`config.mk`:
```
export PLATFORM = asap7
export DESIGN_NAME = uart_tx_fifo_rd
export DESIGN_NICKNAME = d
export VERILOG_FILES = /design/src/rtl/uart_tx_fifo_rd.sv
export SDC_FILE = /design/constraint.sdc
export NUM_CORES = 1
export LEC_CHECK = 0
export ABC_AREA = 1
export BUFFER_PORTS_ARGS = -buffer_cell BUFx4_ASAP7_75t_R
export CORE_ASPECT_RATIO = 2
export CORE_MARGIN = 1
export CORE_UTILIZATION = 55
export CORNER = WC
export CTS_CLUSTER_SIZE = 20
export DETAILED_ROUTE_END_ITERATION = 16
export GPL_TIMING_DRIVEN = 0
export HOLD_SLACK_MARGIN = 3.0
export MAX_ROUTING_LAYER = M5
export PLACE_DENSITY_LB_ADDON = 0.15
export SYNTH_ARGS = -nofsm -noshare
export SYNTH_HDL_FRONTEND = slang
export SYNTH_SLANG_ARGS = --single-unit
export TNS_END_PERCENT = 20
```
`constraint.sdc`:
```
# times in ps, capacitances in fF
create_clock -name i_clk -period 420 [get_ports i_clk]
set_input_delay 126 -clock i_clk [delete_from_list [all_inputs] [get_ports i_clk]]
set_output_delay 126 -clock i_clk [all_outputs]
set_load 1 [all_outputs]
```
`src/rtl/uart_tx_fifo_rd.sv`:
```
// UART transmitter that pops bytes from a non-FWFT synchronous FIFO and
// serialises them as start / data (LSB first) / optional parity / stop bits.
module uart_tx_fifo_rd #(
  parameter int DataWidth  = 8,
  parameter int ClksPerBit = 434,
  parameter int Parity     = 0,
  parameter int StopBits   = 1
) (
  input  logic                 i_clk,
  input  logic                 i_rst,
  input  logic                 i_enable,
  input  logic                 i_empty,
  input  logic [DataWidth-1:0] i_rd_data,
  output logic                 o_rd_en,
  output logic                 o_tx,
  output logic                 o_busy
);

  localparam int BaudW = (ClksPerBit > 1) ? $clog2(ClksPerBit) : 1;
  localparam int BitW  = $clog2(DataWidth + 1);

  localparam logic [BaudW-1:0] BaudLast = BaudW'(ClksPerBit - 1);
  localparam logic [BitW-1:0]  DataLast = BitW'(DataWidth - 1);
  localparam logic [BitW-1:0]  StopLast = BitW'(StopBits - 1);

  typedef enum logic [2:0] {
    S_IDLE,
    S_POP,
    S_LOAD,
    S_START,
    S_DATA,
    S_PARITY,
    S_STOP
  } state_t;

  state_t               r_state;
  state_t               w_state_next;
  logic [BaudW-1:0]     r_baud_cnt;
  logic [BaudW-1:0]     w_baud_cnt_next;
  logic [BitW-1:0]      r_bit_cnt;
  logic [BitW-1:0]      w_bit_cnt_next;
  logic [DataWidth-1:0] r_shift;
  logic [DataWidth-1:0] w_shift_next;
  logic                 r_parity;
  logic                 w_parity_next;
  logic                 r_tx;
  logic                 w_tx_next;
  logic                 r_rd_en;
  logic                 w_rd_en_next;
  logic                 r_busy;
  logic                 w_busy_next;
  logic                 w_baud_last;
  logic                 w_on_line;

  assign w_baud_last = (r_baud_cnt == BaudLast);
  assign w_on_line   = (r_state == S_START) || (r_state == S_DATA) ||
                       (r_state == S_PARITY) || (r_state == S_STOP);

  // State and all registered outputs
  always_ff @(posedge i_clk) begin
    if (i_rst) begin
      r_state    <= S_IDLE;
      r_baud_cnt <= '0;
      r_bit_cnt  <= '0;
      r_shift    <= '0;
      r_parity   <= 1'b0;
      r_tx       <= 1'b1;
      r_rd_en    <= 1'b0;
      r_busy     <= 1'b0;
    end else begin
      r_state    <= w_state_next;
      r_baud_cnt <= w_baud_cnt_next;
      r_bit_cnt  <= w_bit_cnt_next;
      r_shift    <= w_shift_next;
      r_parity   <= w_parity_next;
      r_tx       <= w_tx_next;
      r_rd_en    <= w_rd_en_next;
      r_busy     <= w_busy_next;
    end
  end

  always_comb begin
    w_state_next = r_state;
    case (r_state)
      S_IDLE:   if (i_enable && !i_empty) w_state_next = S_POP;
      S_POP:    w_state_next = S_LOAD;
      S_LOAD:   w_state_next = S_START;
      S_START:  if (w_baud_last) w_state_next = S_DATA;
      S_DATA: begin
        if (w_baud_last && (r_bit_cnt == DataLast))
          w_state_next = (Parity != 0) ? S_PARITY : S_STOP;
      end
      S_PARITY: if (w_baud_last) w_state_next = S_STOP;
      S_STOP:   if (w_baud_last && (r_bit_cnt == StopLast)) w_state_next = S_IDLE;
      default:  w_state_next = S_IDLE;
    endcase
  end

  // Counters, shift register and parity capture
  always_comb begin
    w_baud_cnt_next = '0;
    if (w_on_line && !w_baud_last)
      w_baud_cnt_next = r_baud_cnt + BaudW'(1);

    // Bit counter is reused for stop bits; it clears on every state change
    w_bit_cnt_next = r_bit_cnt;
    if (w_state_next != r_state)
      w_bit_cnt_next = '0;
    else if (w_baud_last && ((r_state == S_DATA) || (r_state == S_STOP)))
      w_bit_cnt_next = r_bit_cnt + BitW'(1);

    w_shift_next  = r_shift;
    w_parity_next = r_parity;
    if (r_state == S_LOAD) begin
      w_shift_next  = i_rd_data;
      w_parity_next = (Parity == 2) ? ~(^i_rd_data) : (^i_rd_data);
    end else if ((r_state == S_DATA) && w_baud_last) begin
      w_shift_next = r_shift >> 1;
    end
  end

  // Outputs are registered, so they are decoded from the upcoming state
  always_comb begin
    w_rd_en_next = (w_state_next == S_POP);
    w_busy_next  = (w_state_next != S_IDLE);
    w_tx_next    = 1'b1;
    case (w_state_next)
      S_START:  w_tx_next = 1'b0;
      S_DATA:   w_tx_next = w_shift_next[0];
      S_PARITY: w_tx_next = w_parity_next;
      default:  w_tx_next = 1'b1;
    endcase
  end

  assign o_rd_en = r_rd_en;
  assign o_tx    = r_tx;
  assign o_busy  = r_busy;

endmodule

```
### Word-level counts from Yosys, hierarchy flattened

Cells that the tools add are included.

* register bits after elaboration: 28
* input port bits: 12
* output and inout bits: 3
* word-level logic and storage cells: 54

* add/sub/neg operators: 2
* eq/ne operators: 13
* multiplexer cells: 10
* bitwise logic cells: 1
* reductions and logical operators: 19

Operator list (number)
* one-hot mux 3 bit (7 select lines): 1
* 2-to-1 mux 8 bit: 2
* equality test 3 bit (second input constant): 5
* 2-to-1 mux 3 bit: 5
* adder 9 x 1 -> 9 bit (second input constant): 1
* equality test 3 x 2 -> 1 bit (second input constant): 3
* equality test 9 bit (second input constant): 1
* parity 8 bit: 1
* equality test 3 x 1 -> 1 bit (second input constant): 2
* logical AND 1 bit: 6
* adder 4 x 1 -> 4 bit (second input constant): 1
* equality test 4 x 3 -> 1 bit (second input constant): 1
* zero test 4 bit: 1
* logical OR 1 bit: 4
* OR reduction 2 bit: 2
* zero test 3 bit: 1
* inequality test 3 bit: 1
* one-hot mux 1 bit (3 select lines): 1
* nonzero test 3 bit: 1
* zero test 1 bit: 2
* nonzero test 2 bit: 1
* 2-to-1 mux 1 bit: 1
* inverter 1 bit: 1

### Depth between registers and ports, before layout

Gate-level depths: netlist (run 1).

* depth in word-level cells: 7
* mapped depth: 11

### Least setup slack after synthesis (run 1)

No wires, ideal clock.

* kind: register to register
* start: register r_baud_cnt[0]
* end: register r_tx (netlist: o_tx)
* library setup time: 29.5 ps
* arrival: 370.4 ps
* setup slack: 20.1 ps
* cell stages (with the launch flop): 10
* path buffers: 0
* period minus slack after synthesis: 399.9 ps
* path through: DFFHQNx1 -> INVx4 -> NAND2x2 -> NOR2x2 -> NAND3x2 -> OAI21x1 -> NAND3x2 -> OR2x2 -> OAI21x1 -> NAND2x2

* cells in the longest elaborated chain, start to end: 6
* elaborated cells between the ends (all ways): 15
* classes of those cells: 4 x eq/ne; 8 x mux; 3 x reduce/logical

Ends and longest elaborated chain
* from (decl): RTL line 38 `logic [BaudW-1:0] r_baud_cnt;`
* from (signal assigned): RTL line 72 `r_baud_cnt <= w_baud_cnt_next;`
* equality test 9 bit (*): RTL line 55 `assign w_baud_last = (r_baud_cnt == BaudLast);`
* logical AND 1 bit (on tied branches): RTL line 94, 90
* 2-to-1 mux 3 bit (on tied branches): RTL line 94, 90
* one-hot mux 3 bit (7 select lines): RTL line 84 `case (r_state)`
* equality test 3 bit or equality test 3 x 2 -> 1 bit (tied branches): RTL line 127 `case (w_state_next)`
* one-hot mux 1 bit (3 select lines) (*): RTL line 127
* to (signal assigned): RTL line 76 `r_tx <= w_tx_next;`
* to (decl): RTL line 46 `logic r_tx;`

Every way passes the cells marked *; elsewhere a longest branch is shown, timed or not. The select of a mux whose other input is x is not followed.
A chain may end at the register's enable or synchronous reset.

### Worst setup path in the final report (run 1)

* start: register r_baud_cnt[0]
* end: register r_shift[5]

* cells in the longest elaborated chain, start to end: 3

Ends and longest elaborated chain
* equality test 9 bit: RTL line 55
* logical AND 1 bit: RTL line 117 `end else if ((r_state == S_DATA) && w_baud_last) begin`
* nonzero test 2 bit (no source line)
* to (signal assigned): RTL line 74 `r_shift <= w_shift_next;`
* to (decl): RTL line 42 `logic [DataWidth-1:0] r_shift;`

No other way between the ends.

==> summary.md, run 1 <==
| Metric | Value |
|---|---|
| Die height | `11.9 µm` |
| DRT iter0 DRCs | `8` |
| Switching Power | `approximately 0.000040 W` |
| Post-route antenna net violation count | `0` |
| Yosys top cell by area | `DFFHQNx1` |
| Hold crit path type | `register to register` |
| Synthesis warning total | `1` |
| FILL cells | `268` |
| Synthesized flop and latch total | `28` |
| F_max | `2420 MHz` |
| Largest net degree at the start of global routing | `15` |
| Pwr per Cell Area | `4210 nW/µm²` |
| Max Slew Vio Count | `0` |
| Initial DRT Pass Iterations | `2` |
| Hold Crit Depth | `1` |
| Tcrit/Tclk final | `0.985` |
| Placer Congestion | `0.531` |
| Max Cap Violations | `0` |
| Clock-pin slew on the worst setup and hold paths | `70 ps` |
| Final hold violation count | `0` |
| Leak | `between 400 and 500 nW` |
| Die ar. | `82.9 µm²` |
| I/O pin cnt | `15` |
| Horiz. Die Dim | `roughly 7.0 µm` |
| WL final | `424 µm` |
| Cts hold-fix bufs | `0` |
| Min Tclk post-route | `between 400 and 500 ps` |
| Crit. End Element | `register` |
| Sw Share | `0.298` |
| Syn_nets | `216` |
| Syn_area_per_cell | `0.133 µm²` |
| Reg2reg path depth | `9` |
| DP Area | `30.6 µm²` |
| CTS tree | `built` |
| GRT overflow | `0` |
| Sequential Power Share | `0.515` |
| Clock skew | `9.20 ps` |
| Setup ws final | `6.47 ps` |
| Crit-path max FO | `6` |
| Multi-input logic area | `16.4 µm²` |
| FF-to-FF End | `r_shift[5]` |
| Final setup fails | `0` |
| Maximum root-to-sink buffer count | `2` |
| Clock root cell | `BUFx2` |
| Synth-to-Final Area Change | `17.4%` |
| Final antenna diode count | `0` |
| Outcome | `completed` |
| Clock sinks | `28` |
| Max IR drop VDD | `0.00225 V` |
| RSZ-0062 raised after global routing | `true` |
| FF+latch area | `8.18 µm²` |
| Seq/Total Area, Yosys | `0.302` |
| Share of layout cells above drive strength 1 | `0.435` |
| Max_slew headroom | `0.700` |
| Clock Latency Late Sink | `approximately 77 ps` |
| Worst Setup SP | `r_baud_cnt[0]` |
| Htree depth | `1` |
| Post-DP HPWL | `369 µm` |
| Initial Util | `0.566` |
| Crit path DAT | `between 400 and 500 ps` |
| Synth unique cells | `32` |
| Post-synthesis cell count | `204` |
| I/O Buffers | `14` |
| Via count | `1,599` |
| Clock power share | `0.172` |
| Crit Reg-Reg Startpoint | `r_baud_cnt[0]` |
| Post-route cell area | `31.7 µm²` |
| Mapped Area | `roughly 27 µm²` |
| Synth area leaders | `DFFHQNx1, XOR2x2, NOR2x1, AOI21x1, NAND2x1` |
| DR WL/cell | `1.39 µm` |
| Critical path type | `register to register` |
| Crit start category | `register` |
| R2R Setup Slk | `between 6 and 7 ps` |
| Core area | `47.8 µm²` |
| Worst endpoint required time | `475 ps` |
| Final #Nets | `246` |
| Rows | `36` |
| DR vias/cell | `5.26` |
| Slew at the pin with the worst max-slew slack | `96.1 ps` |
| Pre-CTS WS | `-9.08 ps` |
| Gr usage total | `0.0887` |
| First-pass GRT wire length | `~730 µm` |
| Int Pwr | `0.0000933 W` |
| DRC violation count after routing | `0` |
| Vias in the first global route | `~1,600` |
| Number of CTS-inserted buffers | `3` |
| Comb power frac | `0.313` |
| End point of the critical path | `r_shift[5]` |
| Yosys top cell area share | `0.302` |
power by group through the flow:
stage	clock [W]	combinational, W	sequential, W
2_1_floorplan	0	0.0000340	0.0000712
5_1_grt	0.0000248	0.0000437	0.0000691
3_3_place_gp	0	0.0000405	0.0000714
3_5_place_dp	0	0.0000410	0.0000715
4_1_cts	0.0000235	0.0000411	0.0000688
6_report	0.0000230	0.0000418	0.0000688
Yosys cell counts:
master and count:
XOR2x2 12, DFFHQNx1 28, AO22x1 1, AND3x4 2, NAND3x2 2, BUFx6f 4, NAND2x2 8, OR4x1 3
NAND2x1 14, AND4x1 1, NAND3x1 3, AND2x4 1, NOR3x2 1, OA21x2 11, NOR2x2 5, NOR2x1 21
INVx3 2, BUFx3 2, INVx4 2, INVx1 18, OAI21x1 8, AND2x2 9, OR2x2 1, NOR3x1 7
BUFx4 1, AOI21x1 14, AO21x1 4, AND3x1 5, AO21x2 1, INVx2 8, AOI211x1 1, OR3x1 4
registers in the layout, indices dropped and copies added (netlist names):
name	flops
r_state	3
r_baud_cnt	9
r_parity	1
o_tx	1
o_rd_en	1
r_shift	8
o_busy	1
r_bit_cnt	4
worst min-delay path by stage:
stage | start | to | slack, ps
after floorplan | r_shift[6] | r_shift[6] | 75
after global placement | r_shift[6] | r_shift[6] | 78
after detailed placement | r_shift[6] | r_shift[6] | 81
after CTS | r_shift[6] | r_shift[6] | 79
after global routing | r_shift[6] | r_shift[6] | 83
final | r_shift[6] | r_shift[6] | 78
metal layers:
metal,up-vias,routed length (µm),global-route usage
M3,30,274,0.182
M4,9,11,0.0104
M6,0,0,-
M1,702,-,-
M7,-,0,-
M2,858,128,0.111
M5,0,10,0.0182
cell families (layout without fill, tap and decap cells):
group / Yosys count / count (layout) / share of synthesized area
buf+inv: 37 / 65 / 0.0901
flops: 28 / 28 / 0.302
simple gates: 87 / 87 / 0.372
compound gates: 40 / 40 / 0.165
xor+xnor: 12 / 12 / 0.0712
stage by stage:
step / std cells / TNS, ps / utilization / hold WS [ps] / power, W
floorplan: 204 / 0 / - / 74.6 / 0.000105
global placement: 290 / -3.14 / 0.640 / 78.0 / 0.000112
detailed placement: 290 / -9.53 / 0.640 / 80.8 / 0.000112
CTS: 293 / -0.948 / 0.645 / 79.3 / 0.000133
global route: 304 / -11.7 / 0.664 / 83.3 / 0.000138
finish: 304 / 0 / 0.664 / 78.2 / 0.000134
layout make-up:
cell class | instances | share of cell area
plain buffers | 7 | 0.0290
repair buffers | 25 | 0.0726
well taps | 72 | 0.0662
flip-flops and latches | 28 | 0.258
multi-input cells | 139 | 0.518
clock buffers | 3 | 0.00689
inverters | 30 | 0.0496
layout by cell type, fill, tap and decap left out, drive strengths merged:
cell type / netlist / final
INV: 30 / 30
AOI211: 1 / 1
DFFHQN: 28 / 28
AO22: 1 / 1
BUF: 7 / 35
NAND3: 5 / 5
OR2: 1 / 1
AND4: 1 / 1
OA21: 11 / 11
NAND2: 22 / 22
AND3: 7 / 7
OR4: 3 / 3
OAI21: 8 / 8
AO21: 5 / 5
AND2: 10 / 10
NOR3: 8 / 8
XOR2: 12 / 12
OR3: 4 / 4
AOI21: 14 / 14
NOR2: 26 / 26
what timing repair did:
item,4_1_cts,5_1_grt
endpoints found under the hold margin,0,0
setup endpoints to repair,7,14
gates resized for setup,1,1
pin swaps,1,8
setup buffers,0,12
worst max-delay path, stage by stage, from the launching register on:
cell and delay (ps):
DFFHQNx2 124, BUFx6f 40, NOR2x1 18, NAND2x1 20, NOR3x1 30, AND3x1 48
BUFx6f 33, NAND2x2 19, OA21x2 40, AOI21x1 17
Power figures use the tool's default switching activity.
==> inputs of run 2 (changes only) <==
Settings changed: CORE_UTILIZATION 55 to 54, PLACE_DENSITY from default to 0.82, PLACE_DENSITY_LB_ADDON 0.15 to default.
Clock period 420 ps to 374 ps, I/O delays scaled along.
==> run 2 against run 1 <==
Net effect:
- the flow now finishes with violations (setup timing)
- final area up 0.92%
- critical path depth shrank 2
- core utilization down 0.12 points
- count of clock-buffer cells in the layout unchanged
- critical path type unchanged
- critical endpoint is now r_shift[2]
==> summary.md, run 2 (synthesized netlist as in run 1, its figures left out) <==
| Metric | Value |
|---|---|
| Max IR drop VDD | `0.00207 V (-7.7%)` |
| Commonest non-fill, non-tap cell in the layout | `DFFHQNx1` |
| Largest regs | `r_baud_cnt (9), r_shift (8), r_bit_cnt (4)` |
| Max Cap Violations | `0 (unchanged)` |
| Final antenna diode count | `0 (unchanged)` |
| Post-route antenna net violation count | `0 (unchanged)` |
| Horiz. Die Dim | `7.00 µm (+0.65%)` |
| Final setup fails | `21 (+21)` |
| Core area | `48.3 µm² (+1.1%)` |
| Clock Latency Late Sink | `75 ps (-2 ps)` |
| Via count | `1,596 (-0.19%)` |
| Vias in the first global route | `1,610 (-1.6%)` |
| Number of CTS-inserted buffers | `3 (unchanged)` |
| DRC violation count after routing | `0 (unchanged)` |
| Clock power share | `0.173 (about the same)` |
| Cts hold-fix bufs | `0 (unchanged)` |
| Critical path type | `register to register` |
| Comb power frac | `0.309 (-0.004)` |
| F_max | `2480 MHz (+2.7%)` |
| Multi-input logic area | `16.5 µm² (+0.71%)` |
| CTS tree | `built` |
| Crit path DAT | `456 ps (-12 ps)` |
| Final Hold Slack | `76.2 ps (-2.01 ps)` |
| Most frequent cells in the layout | `DFFHQNx1, NOR2x1, INVx1` |
| Final std cells w/o fill | `306 (+0.66%)` |
| Slew at the pin with the worst max-slew slack | `91.9 ps (-4.27 ps)` |
| Setup ws final | `-28.5 ps (-35.0 ps)` |
| Final hold violation count | `0 (unchanged)` |
| Post-DP HPWL | `322 µm (-13%)` |
| Clock sinks | `28 (unchanged)` |
| Biggest register | `r_baud_cnt` |
| Synth-to-Final Area Change | `18.4%` |
| Leak | `416 nW (+2.1%)` |
| Tot Pwr | `0.000149 W (+11%)` |
| Htree depth | `1 (unchanged)` |
| Placed insts | `290 (unchanged)` |
| Largest net degree at the start of global routing | `15 (unchanged)` |
| Crit-path max FO | `5 (-1)` |
| Hold crit path type | `register to register` |
| Max reg flops | `9 (unchanged)` |
| Initial Util | `0.560 (-0.00615)` |
| Max Slew Vio Count | `0 (unchanged)` |
| Die height | `12.0 µm (+0.76%)` |
| Share of layout cells above drive strength 1 | `0.440 (+0.00483)` |
| Maximum root-to-sink buffer count | `2 (unchanged)` |
| First-pass GRT wire length | `670 µm (-7.8%)` |
| Sequential Power Share | `0.518 (+0.003)` |
| Post-route setup TNS | `-376 ps (-376 ps)` |
| Crit start category | `register` |
| Clock-pin slew on the worst setup and hold paths | `68 ps (-2 ps)` |
| Worst endpoint required time | `428 ps (-47 ps)` |
| Rows | `36 (unchanged)` |
| Int Pwr | `0.000104 W (+12%)` |
| Clock skew | `7.05 ps (-2.16 ps)` |
| RSZ-0062 raised after global routing | `true` |
| GRT overflow | `0 (unchanged)` |
| WL final | `386 µm (-9.0%)` |
| Min Tclk post-route | `403 ps (-11.0 ps)` |
| I/O pin cnt | `15 (unchanged)` |
| Final #Nets | `248 (+0.81%)` |
| Initial DRT Pass Iterations | `2 (unchanged)` |
| Tcrit/Tclk final | `1.08 (+0.0916)` |
| Pwr per Cell Area | `4640 nW/µm² (+10%)` |
| Failing checks | `setup timing` |
| Placer Congestion | `0.547 (+3.0%)` |
| DR vias/cell | `5.22 (-0.84%)` |
| Sw Share | `0.296 (-0.00254)` |
| Outcome | `finished, violations left` |
| FF+latch area | `8.16 µm² (-0.18%)` |
| Switching Power | `0.0000440 W (+10%)` |
| Clock root cell | `BUFx2` |
| Max_slew headroom | `0.713 (+0.0133)` |
| DR WL/cell | `1.26 µm (-9.6%)` |
| Gr usage total | `0.0781 (-0.0107)` |
| DRT iter0 DRCs | `14 (+6)` |
| FILL cells | `281 (+4.9%)` |
| Crit. End Element | `register` |
| Die ar. | `84.1 µm² (+1.4%)` |
| I/O Buffers | `14 (unchanged)` |
-- run 2: cell count changes in the layout (fill, tap and decap cells not counted), sizes merged --
cell	before	now
BUF	35	37
-- run 2: power groups by stage --
stage	clock, W	sequential, W	combinational, W
after global routing	0.0000280	0.0000773	0.0000484
after CTS	0.0000264	0.0000771	0.0000463
after detailed placement	0	0.0000801	0.0000456
after floorplan	0	0.0000800	0.0000381
after global placement	0	0.0000801	0.0000454
final	0.0000257	0.0000770	0.0000460
-- run 2: worst max-delay path, stage by stage, from the launching register on --
cell      delay [ps]
DFFHQNx1         120
AND2x2            49
NAND3x1           23
NOR2x1            32
NAND3x1           53
INVx2             33
OR3x1             51
AOI21x1           18
-- run 2: cell type report --
cell class | instances | share of cell area
Tap cell | 72 | 0.0656
Multi-Input combinational cell | 139 | 0.517
Timing Repair Buffer | 27 | 0.0774
Sequential cell | 28 | 0.255
Buffer | 7 | 0.0287
Clock buffer | 3 | 0.00683
Inverter | 30 | 0.0496
-- run 2: timing repair --
action                                 4_1_cts  5_1_grt
endpoints found under the hold margin        0        0
pin swaps                                   12       13
setup buffers                                9        4
setup endpoints to repair                   23       22
gates resized for setup                      2        3
-- run 2: final timing paths --
kind / start / to / slack [ps] / cells after the start
hold / removal: r_shift[6] / r_shift[6] / 76 / 1
setup / recovery: r_baud_cnt[1] / r_shift[2] / -29 / 7
setup reg to reg: r_baud_cnt[1] / r_shift[2] / -29 / 7
hold reg to reg: r_shift[6] / r_shift[6] / 76 / 1
-- run 2: per-layer routing --
layer / share of wire / up-vias / GRT usage / wire length, µm
M7: 0 / - / - / 0
M6: 0 / 0 / - / 0
M5: 0.013 / 0 / 0.0138 / 5
M4: 0.041 / 7 / 0.0123 / 16
M3: 0.63 / 29 / 0.155 / 245
M2: 0.31 / 854 / 0.101 / 119
M1: - / 706 / - / -
-- run 2: stage by stage --
stage / instance area (µm²) / worst slack, ps / util
floorplan: 27.1 / -25.7 / -
global placement: 30.6 / -49.6 / 0.634
detailed placement: 30.6 / -49.7 / 0.634
CTS: 31.6 / -30.5 / 0.655
global route: 32.0 / -43.7 / 0.663
finish: 32.0 / -28.5 / 0.663
==> inputs of run 3 (changes only) <==
Settings changed: SETUP_SLACK_MARGIN from default to 15.0.
==> run 3 against run 2 <==
Net effect:
- the flow still finishes with violations (setup timing)
- global-route usage stayed put
- critical path depth stayed put
- combinational power is 4.8% higher
- count of clock-buffer cells in the layout stayed put
- critical path type unchanged
==> summary.md, run 3 (synthesized netlist as in run 1, its figures left out) <==
| Metric | Value |
|---|---|
| Outcome | `finished, violations left` |
| Failing checks | `setup timing` |
| Reg2reg path depth | `7 (unchanged)` |
| I/O pin cnt | `15 (unchanged)` |
| M4 usage | `0.0123 (unchanged)` |
| DR vias/cell | `5.22 (+0.17%)` |
| Rows | `36 (unchanged)` |
| Hold crit path type | `register to register` |
| Crit start category | `register` |
| Core area | `48.3 µm² (unchanged)` |
| GRT overflow | `0 (unchanged)` |
| Clock sinks | `28 (unchanged)` |
| Post-DP HPWL | `322 µm (unchanged)` |
| Critical path type | `register to register` |
| Synth-to-Final Area Change | `19.3%` |
| DRC violation count after routing | `0 (unchanged)` |
| Crit. End Element | `register` |
| Worst endpoint required time | `428 ps (about the same)` |
| RSZ-0062 raised after global routing | `true` |
| Vias in the first global route | `1,610 (unchanged)` |
| Final #Nets | `249 (+0.40%)` |
| WL final | `387 µm (+0.26%)` |
| Number of CTS-inserted buffers | `3 (unchanged)` |
| Share of layout cells above drive strength 1 | `0.443 (+0.00238)` |
| Final setup fails | `21 (unchanged)` |
| M3 track demand over resource | `0.155 (unchanged)` |
| Gr usage total | `0.0781 (unchanged)` |
| First-pass GRT wire length | `670 µm (unchanged)` |
| Cts hold-fix bufs | `0 (unchanged)` |
| Largest net degree at the start of global routing | `15 (unchanged)` |
| Slew at the pin with the worst max-slew slack | `99.8 ps (+7.97 ps)` |
| Leak | `422 nW (+1.5%)` |
| Die ar. | `84.1 µm² (unchanged)` |
| Horiz. Die Dim | `7.00 µm (unchanged)` |
| Max stage delay on crit path | `120 ps (about the same)` |
| DR WL/cell | `1.26 µm (about the same)` |
| DRT iter0 DRCs | `11 (-3)` |
| Placer Congestion | `0.547 (unchanged)` |
| GRT M2 Usage | `0.101 (unchanged)` |
| Hold Crit Depth | `1 (unchanged)` |
| Final Hold Slack | `76.2 ps (+0.0140 ps)` |
| Maximum root-to-sink buffer count | `2 (unchanged)` |
| Most frequent cells in the layout | `DFFHQNx1, NOR2x1, INVx1` |
| Most used cell, CP | `NAND3x1` |
| F_max | `2480 MHz (-0.16%)` |
| Placed insts | `290 (unchanged)` |
| Htree depth | `1 (unchanged)` |
| FF-to-FF End | `r_shift[2]` |
| Post-route antenna net violation count | `0 (unchanged)` |
| Worst Hold End | `r_shift[6]` |
| Clock-pin slew on the worst setup and hold paths | `68 ps (about the same)` |
| Final antenna diode count | `0 (unchanged)` |
| Min Tclk post-route | `403 ps (+0.628 ps)` |
| Hold Startpoint | `r_shift[6]` |
| Tcrit/Tclk final | `1.08 (+0.00168)` |
| CTS tree | `built` |
| Max IR drop VDD | `0.00208 V (+0.29%)` |
| Final hold violation count | `0 (unchanged)` |
| Via count | `1,604 (+0.50%)` |
| Crit path DAT | `457 ps (about the same)` |
| Clock skew | `7.20 ps (+0.153 ps)` |
| Worst path slowest cell | `DFFHQNx1` |
| Die height | `12.0 µm (unchanged)` |
| Commonest non-fill, non-tap cell in the layout | `DFFHQNx1` |
| GR peak layer | `M3` |
| Clock root cell | `BUFx2` |
| Biggest register | `r_baud_cnt` |
| Initial Util | `0.560 (unchanged)` |
| CP Cell Sequence | `AND2x2 > NAND3x1 > NOR2x1 > NAND3x1 > INVx2 > OR3x1 > AOI21x1` |
| Pwr per Cell Area | `4680 nW/µm² (+0.80%)` |
| Final std cells w/o fill | `307 (+0.33%)` |
| Tot Pwr | `0.000151 W (+1.5%)` |
| Initial DRT Pass Iterations | `2 (unchanged)` |
| Largest regs | `r_baud_cnt (9), r_shift (8), r_bit_cnt (4)` |
| Crit-path max FO | `5 (unchanged)` |
| Setup ws final | `-29.1 ps (-0.628 ps)` |
| R2R Setup Slk | `-29 ps (about the same)` |
| I/O Buffers | `14 (unchanged)` |
| Crit Reg-Reg Startpoint | `r_baud_cnt[1]` |
| Max reg flops | `9 (unchanged)` |
| Clock Latency Late Sink | `75 ps (about the same)` |
| Max Cap Violations | `0 (unchanged)` |
| Max_slew headroom | `0.688 (-0.0249)` |
| Max Slew Vio Count | `0 (unchanged)` |
## run 3: changes by cell type in the layout (fill, tap and decap cells not counted)
cell    change
AND2x2      -1
AND2x4      +1
BUFx6f      +1
INVx3       -1
INVx5       +1
## run 3: repair_timing
item | in CTS | in global routing
setup buffers | 9 | 5
pin swaps | 12 | 12
setup endpoints to repair | 26 | 25
gates resized for setup | 3 | 5
## run 3: layer usage
| metal | wire [µm] | part of all wire |
|---|---|---|
| M7 | 0 | 0 |
| M2 | 120 | 0.31 |
| M5 | 5 | 0.013 |
| M6 | 0 | 0 |
| M4 | 14 | 0.036 |
| M3 | 245 | 0.63 |
## run 3: how the worst max path moves through the flow
stage	endpoint	slack, ps	start	depth (start not counted)
after global placement	o_tx	-50	r_baud_cnt[0]	9
after global routing	r_shift[4]	-44	r_baud_cnt[3]	8
after floorplan	o_tx	-26	r_baud_cnt[0]	9
final	r_shift[2]	-29	r_baud_cnt[1]	7
after detailed placement	o_tx	-50	r_baud_cnt[0]	9
after CTS	r_shift[4]	-30	r_baud_cnt[1]	9
## run 3: metrics by stage
| step | setup WS (ps) | TNS, ps | instance area [µm²] | utilization |
|---|---|---|---|---|
| final | -29.1 | -393 | 32.3 | 0.668 |
| after global routing | -43.7 | -708 | 32.3 | 0.668 |
| after CTS | -30.5 | -398 | 31.7 | 0.655 |
| after detailed placement | -49.7 | -557 | 30.6 | 0.634 |
| after global placement | -49.6 | -515 | 30.6 | 0.634 |
| after floorplan | -25.7 | -153 | 27.1 | - |
## run 3: final cells by class
class,count,area [µm²]
Buffer,7,0.919
Clock buffer,3,0.219
Fill cell,277,16.0
Inverter,30,1.62
Multi-Input combinational cell,139,16.6
Sequential cell,28,8.16
Tap cell,72,2.10
Timing Repair Buffer,28,2.62
## run 3: where the power goes
part           leakage, nW   total, W  switching, W  internal, W
clock                 2.83  0.0000257     0.0000191   0.00000654
sequential            72.7  0.0000770    0.00000146    0.0000755
combinational          347  0.0000482     0.0000241    0.0000238
total                  422   0.000151     0.0000446     0.000106
## run 3: worst max-delay path: cells and delay by family (launching register included)
| kind | cells | cell delay (ps) |
|---|---|---|
| AND/OR/NAND/NOR | 5 | 209 |
| AO/OA/AOI/OAI | 1 | 18 |
| buffers and inverters | 1 | 33 |
| flip-flops | 1 | 120 |
